`src/rtl/execute_stage.sv`:
```
// Execute unit: single-cycle ALU plus a one-bit-per-cycle shifter, both writing into DR and SZCV.
// Build option SHIFT_FAST_EN swaps the iterative shifter for a single-cycle barrel shifter.
//
// state | meaning
// IDLE  | ready for start; ALU ops (and every op when SHIFT_FAST_EN) complete here in one edge
// SHIFT | iterative shift in progress; start is ignored until the last bit is out
module execute_stage #(
    parameter int WIDTH = 16
) (
    input  logic             clock,
    input  logic             reset,
    input  logic             start,
    input  logic [3:0]       op3,
    input  logic [WIDTH-1:0] data_a,
    input  logic [WIDTH-1:0] data_b,
    input  logic [3:0]       shamt,
    output logic             busy,
    output logic             done,
    output logic             wb_en,
    output logic [WIDTH-1:0] result,
    output logic [3:0]       flags
);

    typedef enum logic {IDLE, SHIFT} state_t;

    state_t           state, state_nxt;
    logic [3:0]       cnt, cnt_nxt;
    logic [WIDTH-1:0] work, work_nxt;
    logic [1:0]       sop, sop_nxt;
    logic [WIDTH-1:0] result_nxt;
    logic [3:0]       flags_nxt;
    logic             done_nxt, wb_nxt;

    logic [WIDTH:0]   sum, diff;
    logic [WIDTH-1:0] alu_res;
    logic             alu_c, alu_v, alu_upd, alu_wr, alu_wb;
    logic             go_shift;

    logic [WIDTH-1:0] step_res;
    logic             step_c;

`ifdef SHIFT_FAST_EN
    logic [WIDTH:0]   sh_l, sh_r, sh_a;
    logic [WIDTH-1:0] rot;
    int               rot_amt;
`endif

    assign busy = (state == SHIFT);

    always_comb begin
        sum     = {1'b0, data_a} + {1'b0, data_b};
        diff    = {1'b0, data_a} - {1'b0, data_b};
        alu_res = result;
        alu_c   = 1'b0;
        alu_v   = 1'b0;
        alu_upd = 1'b1;
        alu_wr  = 1'b1;
        alu_wb  = 1'b1;
`ifdef SHIFT_FAST_EN
        // Extra bit beside the operand catches the last bit shifted out.
        sh_l    = {1'b0, data_a} << shamt;
        sh_r    = {data_a, 1'b0} >> shamt;
        sh_a    = $signed({data_a, 1'b0}) >>> shamt;
        rot_amt = int'(shamt) % WIDTH;
        rot     = (data_a << rot_amt) | (data_a >> (WIDTH - rot_amt));
`endif
        case (op3)
            4'd0: begin
                alu_res = sum[WIDTH-1:0];
                alu_c   = sum[WIDTH];
                alu_v   = (data_a[WIDTH-1] == data_b[WIDTH-1]) &&
                          (sum[WIDTH-1] != data_a[WIDTH-1]);
            end
            4'd1, 4'd5: begin
                alu_res = diff[WIDTH-1:0];
                alu_c   = diff[WIDTH];
                alu_v   = (data_a[WIDTH-1] != data_b[WIDTH-1]) &&
                          (diff[WIDTH-1] != data_a[WIDTH-1]);
                if (op3 == 4'd5) begin
                    alu_wr = 1'b0;
                    alu_wb = 1'b0;
                end
            end
            4'd2: alu_res = data_a & data_b;
            4'd3: alu_res = data_a | data_b;
            4'd4: alu_res = data_a ^ data_b;
            4'd6: alu_res = data_b;
`ifdef SHIFT_FAST_EN
            4'd8: begin
                alu_res = sh_l[WIDTH-1:0];
                alu_c   = sh_l[WIDTH];
            end
            4'd9: begin
                alu_res = rot;
                alu_c   = (shamt != 4'd0) && rot[0];
            end
            4'd10: begin
                alu_res = sh_r[WIDTH:1];
                alu_c   = sh_r[0];
            end
            4'd11: begin
                alu_res = sh_a[WIDTH:1];
                alu_c   = sh_a[0];
            end
`else
            // Only reached with shamt == 0; non-zero amounts go to SHIFT.
            4'd8, 4'd9, 4'd10, 4'd11: alu_res = data_a;
`endif
            default: begin
                alu_upd = 1'b0;
                alu_wr  = 1'b0;
                alu_wb  = 1'b0;
            end
        endcase
    end

`ifdef SHIFT_FAST_EN
    assign go_shift = 1'b0;
`else
    assign go_shift = (op3[3:2] == 2'b10) && (shamt != 4'd0);
`endif

    always_comb begin
        step_res = work;
        step_c   = 1'b0;
        case (sop)
            2'd0: begin
                step_res = {work[WIDTH-2:0], 1'b0};
                step_c   = work[WIDTH-1];
            end
            2'd1: begin
                step_res = {work[WIDTH-2:0], work[WIDTH-1]};
                step_c   = work[WIDTH-1];
            end
            2'd2: begin
                step_res = {1'b0, work[WIDTH-1:1]};
                step_c   = work[0];
            end
            default: begin
                step_res = {work[WIDTH-1], work[WIDTH-1:1]};
                step_c   = work[0];
            end
        endcase
    end

    always_comb begin
        state_nxt  = state;
        cnt_nxt    = cnt;
        work_nxt   = work;
        sop_nxt    = sop;
        result_nxt = result;
        flags_nxt  = flags;
        done_nxt   = 1'b0;
        wb_nxt     = 1'b0;
        case (state)
            IDLE: begin
                if (start) begin
                    if (go_shift) begin
                        state_nxt = SHIFT;
                        work_nxt  = data_a;
                        cnt_nxt   = shamt;
                        sop_nxt   = op3[1:0];
                    end else begin
                        done_nxt = 1'b1;
                        wb_nxt   = alu_wb;
                        if (alu_wr) result_nxt = alu_res;
                        if (alu_upd) begin
                            flags_nxt = {alu_res[WIDTH-1], (alu_res == '0), alu_c, alu_v};
                        end
                    end
                end
            end
            SHIFT: begin
                work_nxt = step_res;
                // Terminal count: this edge shifts the final bit.
                if (cnt == 4'd1) begin
                    state_nxt  = IDLE;
                    result_nxt = step_res;
                    flags_nxt  = {step_res[WIDTH-1], (step_res == '0), step_c, 1'b0};
                    done_nxt   = 1'b1;
                    wb_nxt     = 1'b1;
                end else begin
                    cnt_nxt = cnt - 4'd1;
                end
            end
            default: state_nxt = IDLE;
        endcase
    end

    always_ff @(posedge clock or negedge reset) begin
        if (!reset) begin
            state  <= IDLE;
            cnt    <= '0;
            work   <= '0;
            sop    <= '0;
            result <= '0;
            flags  <= '0;
            done   <= 1'b0;
            wb_en  <= 1'b0;
        end else begin
            state  <= state_nxt;
            cnt    <= cnt_nxt;
            work   <= work_nxt;
            sop    <= sop_nxt;
            result <= result_nxt;
            flags  <= flags_nxt;
            done   <= done_nxt;
            wb_en  <= wb_nxt;
        end
    end

endmodule

```
`config.mk`:
```
export PLATFORM = ihp-sg13g2
export DESIGN_NAME = execute_stage
export DESIGN_NICKNAME = d
export VERILOG_FILES = /design/src/rtl/execute_stage.sv
export SDC_FILE = /design/constraint.sdc
export NUM_CORES = 1
export LEC_CHECK = 0
export ABC_AREA = 1
export BUFFER_PORTS_ARGS = -buffer_cell sg13g2_buf_2
export CAP_MARGIN = 20
export CELL_PAD_IN_SITES_DETAIL_PLACEMENT = 0
export CELL_PAD_IN_SITES_GLOBAL_PLACEMENT = 2
export CORE_MARGIN = 25
export CORE_UTILIZATION = 31
export DETAILED_ROUTE_END_ITERATION = 10
export GPL_TIMING_DRIVEN = 0
export PLACE_DENSITY_LB_ADDON = 0.08
export SETUP_SLACK_MARGIN = 0.05
export SLEW_MARGIN = 20
export SYNTH_ARGS = -nofsm -noshare
export SYNTH_HDL_FRONTEND = slang
export SYNTH_SLANG_ARGS = --single-unit
```
`constraint.sdc`:
```
create_clock -name clock -period 2.26 [get_ports clock]
set_input_delay 0.452 -clock clock [delete_from_list [all_inputs] [get_ports clock]]
set_output_delay 0.452 -clock clock [all_outputs]
set_load 0.03 [all_outputs]
```
==> results of run 1 <==
per-stage QoR:
step	worst slack, ns	cells	instance area (sq um)	hold WS (ns)
floorplan	-0.0139	672	7640	0.281
CTS	-0.189	832	9270	0.303
detailed placement	-0.985	766	8430	0.292
finish	-0.238	851	9680	0.300
global route	-0.375	851	9680	0.322
global placement	-0.841	735	8210	0.288
critical path, stage by stage:
cell and delay, ns:
buf_4 0.08, nor2_2 0.04, nand3_1 0.07, inv_2 0.06, buf_8 0.08, buf_16 0.08, a22oi_1 0.08, and2_1 0.10
nand4_1 0.18, buf_1 0.12, nor4_2 0.16, nand2b_1 0.11, nor3_2 0.12, nor2b_2 0.13, nand3_1 0.10, nor2_1 0.08
nand3_1 0.12, nor3_2 0.12, nand2_2 0.08, nor2_2 0.06, nand2b_1 0.07, a21oi_2 0.06
per-layer routing:
| layer | GRT usage, % | share of wire (%) |
|---|---|---|
| Metal3 | 12.8 | 46 |
| Metal2 | 18.8 | 50 |
| Metal4 | 0.302 | 4.2 |
| Metal5 | 0 | 0 |
worst max path at each step:
stage               end  startpoint  cells past startpoint
6_report       flags[2]      op3[3]                     22
3_3_place_gp   flags[2]      op3[2]                     21
3_5_place_dp   flags[2]      op3[2]                     20
2_1_floorplan  flags[3]   data_a[1]                     33
4_1_cts        flags[2]   data_a[1]                     27
5_1_grt        flags[2]   data_a[1]                     22
cells in the final DEF, fill, tap and decap left out, types with 6 or more instances in the layout:
cell type	count
dfrbpq_1	45
a21oi_1	33
nor3_2	7
nor2_1	64
nand2_1	111
inv_2	12
buf_8	16
nand2b_1	22
nand2_2	60
buf_1	98
nand4_1	9
a221oi_1	7
a21oi_2	6
inv_1	70
buf_2	70
a22oi_1	31
buf_4	12
nand3_1	58
nor2_2	14
nand3b_1	6
o21ai_1	63
cell families after synthesis:
kind of cell	count (synthesis)	share of synthesized area [%]
DFF	45	28.9
xor gates and xnor gates	4	0.760
and+or+nand+nor	369	41.6
AOI/OAI and AO/OA	145	18.8
buffers and inverters	108	9.74
muxes	1	0.238
final cells by class:
class                      instances  area (sq um)  share of cell area, %
sequential                        45          2200                   22.8
buffer                            25           325                   3.36
clock inverter                     3          16.3                  0.169
multi-input combinational        519          4840                   50.0
timing repair buffer             167          1590                   16.4
inverter                          83           495                   5.12
clock buffer                       9           212                   2.19
repair_timing:
action / CTS / global route
pin swaps: 24 / 47
setup endpoints to repair: 35 / 27
setup buffers: 66 / 31
cloned: 0 / 0
resized for setup: 50 / 40
registers in the layout, summed over array words and instances (netlist names):
register  cells
work         16
result       16
sop           2
wb_en         1
done          1
busy          1
cnt           4
flags         4
Yosys cell counts (all sizes together):
library cell  number  area (sq um)
dfrbpq            45          2200
and4               1          14.5
xnor2              3          43.5
nand3             58           526
a21o               5          63.5
inv               83           466
nor2              78           588
buf               25           278
a22oi             31           336
a21oi             39           365
xor2               1          14.5
and2               2          18.1
nor3              12           116
or2                1          9.07
nand4              9          98.0
nand3b             6          76.2
a221oi             7           102
mux2               1          18.1
nor4               2          32.7
nand2b            23           214
nand2            171          1420
o21ai             63           572
nor2b              6          61.7
power groups by stage:
stage	combinational, mW	sequential [mW]	clock, mW
4_1_cts	1.82	1.78	0.521
2_1_floorplan	1.00	1.89	0
3_5_place_dp	1.74	1.78	0
5_1_grt	2.06	1.81	0.545
3_3_place_gp	1.67	1.78	0
6_report	1.86	1.78	0.515
==> summary.md, run 1 <==
| Metric | Value |
|---|---|
| Status | complete, but fails checks |
| Violated checks | setup timing |
| Synth Instances | 672 |
| Metal2 Wirelength | 12600 um |
| Vias in the first global route | ~5100 |
| Clock Power Share | 12.4% |
| Syn-to-layout area delta | 26.7% |
| I/O pin cnt | 66 |
| Peak supply drop | 24100 uV |
| Total number of vias | 5144 |
| Reg2reg start | busy |
| Clk root buf | buf_8 |
| Clock buffer depth | 2 |
| FF-to-FF path depth | 16 |
| GRT Overall Usage | 7.81% |
| Die area | between 40000 and 50000 sq um |
| Post-route ant nets | 0 |
| Port Buffers | 63 |
| Final setup vio count | 8 |
| Switch share | 37.5% |
| Sequential element share of the synthesized area | 28.9% |
| Reg2reg setup slack | 0.24 ns |
| Combinational share of power | approximately 45% |
| RSZ-0062 raised after global routing | true |
| Row cnt | 41 |
| WL per Instance | between 20 and 30 um |
| Reg-to-reg critical path endpoint | flags[2] |
| Chip Height | 207 um |
| Well Taps | 0 |
| Yosys warns | 1 |
| N_diodes | 0 |
| Wire length on Metal4 | 1070 um |
| Seq cells post-synth | 45 |
| Synthesized area per cell | 11.4 sq um |
| PD cells | 429 nW/um^2 |
| Clk slew on worst S/H paths | 0.03 ns |
| Tcrit/Tclk final | 111% |
| Largest net degree at the start of global routing | 9 |
| Metal3 WL | roughly 12000 um |
| Setup TNS Final | -1.09 ns |
| Initial antenna violation count | 0 |
| Post-CTS Hold Fix Bufs | 0 |
| Fin worst setup slack | -0.238 ns |
| Hold crit path type | reg -> reg |
| CTS tree | built |
| Hold_sp | flags[1] |
| Rel. slew slack | roughly 84% |
| Netlist cell types | 36 |
| Die width | 207 um |
| Layout Nets | 893 |
| LEAKAGE | roughly 940 nW |
| Max-fanout violation count | 0 |
| Share of layout cells above drive strength 1 | 24.9% |
| First-pass GRT wire length | 37000 um |
| Startpoint types | input pin |
| Int Power | 2.59 mW |
| Dpl hpwl | 20000 um |
| TritonCTS buffer count | 9 |
| Max cap viols | 0 |
| H-tree levels | 3 |
| WP data required | 2.31 ns |
| First DRT Iteration DRCs | 313 |
| Final Util | 39.9% |
| CP Capture Type | register |
| GRT overflow | 0 |
| Reg power frac | 42.8% |
| Core Footprint | around 24000 sq um |
| Syn_nets | 715 |
| Clock Sink Count | 45 |
| Crit path arrival time | 2.55 ns |
| Post-Syn Area | 7640 sq um |
| Final Power | roughly 4.2 mW |
| Critical path class | in -> reg |
| Worst slew pin tran | 0.400 ns |
| Final worst path period need | 2.50 ns |
| Final hold viol count | 0 |
| Fillers | 1676 |
| CP max FO | 8 |
| Clock Skew | 0.00326 ns |
| Pins over their slew limit | 0 |
| Drc violations | 0 |
| TritonRoute pass-1 iters | 5 |
| NetSw | 1.56 mW |
| Fmax | 400 MHz |
| Initial core utilization | between 30% and 40% |
| Hold Path Depth | 2 |
| RePlAce Congestion | about 0.50 |
| Hold endpoint | flags[1] |
| Clock insertion delay at the later pin of the skew report | approximately 0.18 ns |
| Final wirelength | approximately 25000 um |
| Mean number of vias per cell | about 6.0 |
(Power assumes the default switching activity.)
==> run 2: changes to the inputs <==
--- a/config.mk
+++ b/config.mk
@@ -15,6 +15,7 @@
 export DETAILED_ROUTE_END_ITERATION = 10
 export GPL_TIMING_DRIVEN = 0
 export PLACE_DENSITY_LB_ADDON = 0.08
+export REMOVE_ABC_BUFFERS = 1
 export SETUP_SLACK_MARGIN = 0.05
 export SLEW_MARGIN = 20
 export SYNTH_ARGS = -nofsm -noshare
==> run 2 against run 1 <==
The run still ends with setup timing unresolved. Total power is 0.96% lower. Cell count shrank 1.4%. Fmax grew 2.5%. Die area is the same. Setup slack improved by 0.061 ns. Non-clock buffer count fell by 12. First-iteration DRC count down 19%. Critical endpoint unchanged. Largest cell class unchanged.
==> summary.md, run 2 (same netlist as run 1, synthesis figures left out) <==
| Metric | Value |
|---|---|
| Pins over their slew limit | 0 (unchanged) |
| RSZ-0062 raised after global routing | true |
| Initial antenna violation count | 0 (unchanged) |
| Post-route ant nets | 0 (unchanged) |
| Final instance area | 9540 sq um (-1.4%) |
| WL per Instance | 28.7 um (-3.4%) |
| Well Taps | 0 (unchanged) |
| Chip Height | 207 um (unchanged) |
| Leading cell types in the layout, fill and taps excluded | nand2_1 (112), buf_1 (94), inv_1 (69) |
| Largest net degree at the start of global routing | 9 (unchanged) |
| Die area | 42800 sq um (unchanged) |
| Clk slew on worst S/H paths | 0.03 ns (about the same) |
| Share of layout cells above drive strength 1 | 24.8% (-0.12 points) |
| Die width | 207 um (unchanged) |
| WP data required | 2.31 ns (about the same) |
| Clock buffer depth | 2 (unchanged) |
| TritonRoute pass-1 iters | 4 (-1) |
| Placed cell count | 757 (-1.2%) |
| Dpl hpwl | 18600 um (-7.3%) |
| Startpoint types | input pin |
| Area of the multi-input gates | 4850 sq um (+0.19%) |
| Syn-to-layout area delta | 25.0% |
| Status | complete, but fails checks |
| Final Non-Filler Cells | 839 (-1.4%) |
| LEAKAGE | 953 nW (+0.88%) |
| Pre-CTS setup slack | -1.14 ns (-0.154 ns) |
| First DRT Iteration DRCs | 255 (-19%) |
| Clock Skew | 0.00252 ns (-0.000734 ns) |
| Fmax | 410 MHz (+2.5%) |
| Placed Area | 8280 sq um (-1.9%) |
| I/O pin cnt | 66 (unchanged) |
| Critical path class | in -> reg |
| CTS tree | built |
| Clock Sink Count | 45 (unchanged) |
| Total number of vias | 4983 (-3.1%) |
| Fillers | 1671 (-0.30%) |
| Clock insertion delay at the later pin of the skew report | 0.18 ns (about the same) |
| Hold slack | 0.294 ns (-0.00590 ns) |
| Core Footprint | 24300 sq um (unchanged) |
| CP Capture Type | register |
| Crit path arrival time | 2.49 ns (-0.06 ns) |
| Hold crit path type | reg -> reg |
| Layout Nets | 881 (-1.3%) |
| Register area | 2210 sq um (about the same) |
| Tcrit/Tclk final | 108% (-2.7 points) |
| Port Buffers | 65 (+3.2%) |
| RePlAce Congestion | 0.503 (+1.6%) |
| Final Power | 4.11 mW (-0.96%) |
| Initial core utilization | 31.5% (unchanged) |
| N_diodes | 0 (unchanged) |
| GRT overflow | 0 (unchanged) |
| Violated checks | setup timing |
| Row cnt | 41 (unchanged) |
| Drc violations | 0 (unchanged) |
| Final worst path period need | 2.44 ns (-0.0608 ns) |
| Final hold viol count | 0 (unchanged) |
| Setup TNS Final | -0.678 ns (+0.407 ns) |
| Clk root buf | buf_8 |
| Final setup vio count | 7 (-1) |
| Worst slew pin tran | 0.266 ns (-0.133 ns) |
| CP max FO | 8 (unchanged) |
| Rel. slew slack | 89.4% (+5.3 points) |
| H-tree levels | 3 (unchanged) |
| Final wirelength | 24000 um (-4.7%) |
| Max cap viols | 0 (unchanged) |
| TritonCTS buffer count | 9 (unchanged) |
| Commonest non-fill, non-tap cell in the layout | nand2_1 |
| First-pass GRT wire length | 36300 um (-1.8%) |
| Final Util | 39.4% (-0.55 points) |
| Vias in the first global route | 5194 (+2.0%) |
| Peak supply drop | 8250 uV (-66%) |
| Fin worst setup slack | -0.177 ns (+0.0608 ns) |
| Max-fanout violation count | 0 (unchanged) |
| GRT Overall Usage | 7.61% (-0.20 points) |
| Mean number of vias per cell | 5.94 (-1.7%) |
| Post-CTS Hold Fix Bufs | 0 (unchanged) |
| PD cells | 431 nW/um^2 (+0.43%) |
| Largest registers | result x16, work x16 |
[run 2: power by group]
part	internal, mW	total [mW]	switching (mW)
Combinational	0.669	1.82	1.15
Sequential	1.61	1.77	0.161
Clock	0.297	0.519	0.221
Total	2.58	4.11	1.54
[run 2: routing by layer]
metal	GRT usage (%)	wire (um)	up-vias	share of wire, %
Metal1	-	-	2597	-
Metal3	12.7	11200	88	47
Metal2	18.2	12300	2298	51
Metal5	0	0	-	0
Metal4	0.0728	576	0	2.4
[run 2: final timing paths]
kind / start / to / slack (ns) / depth (start not counted)
worst max-delay path: op3[0] / flags[2] / -0.18 / 20
worst min-delay path: flags[1] / flags[1] / 0.29 / 2
worst max register to register: busy / flags[2] / 0.23 / 16
worst min register to register: flags[1] / flags[1] / 0.29 / 2
max in group asynchronous: reset / result[0] / 1.23 / 3
min in group asynchronous: reset / work[8] / 0.68 / 2
[run 2: area by class of cell]
cell class | count | area share [%]
clock buffer | 9 | 2.22
clock inverter | 3 | 0.171
inverter | 83 | 5.29
multi-input combinational | 519 | 50.8
sequential | 45 | 23.1
timing repair buffer | 180 | 18.4
[run 2: timing repair]
item                                   in CTS  in global routing
setup buffers                              84                 20
gates resized for setup                    81                 22
pin swaps                                  37                 31
setup endpoints to repair                  21                 19
endpoints found under the hold margin       0                  0
[run 2: worst max-delay path, cell delays in order]
cell	delay, ns
buf_4	0.08
nor2_2	0.05
inv_1	0.05
nor2_1	0.07
buf_4	0.12
a221oi_1	0.14
nand4_1	0.17
or2_1	0.17
nor4_2	0.12
nand2b_1	0.10
nor3_2	0.11
nor2b_2	0.13
nand3_1	0.10
nor2_1	0.09
nand3_1	0.13
nor3_2	0.12
nand2_2	0.07
nor2_2	0.06
nand2b_1	0.08
a21oi_2	0.07
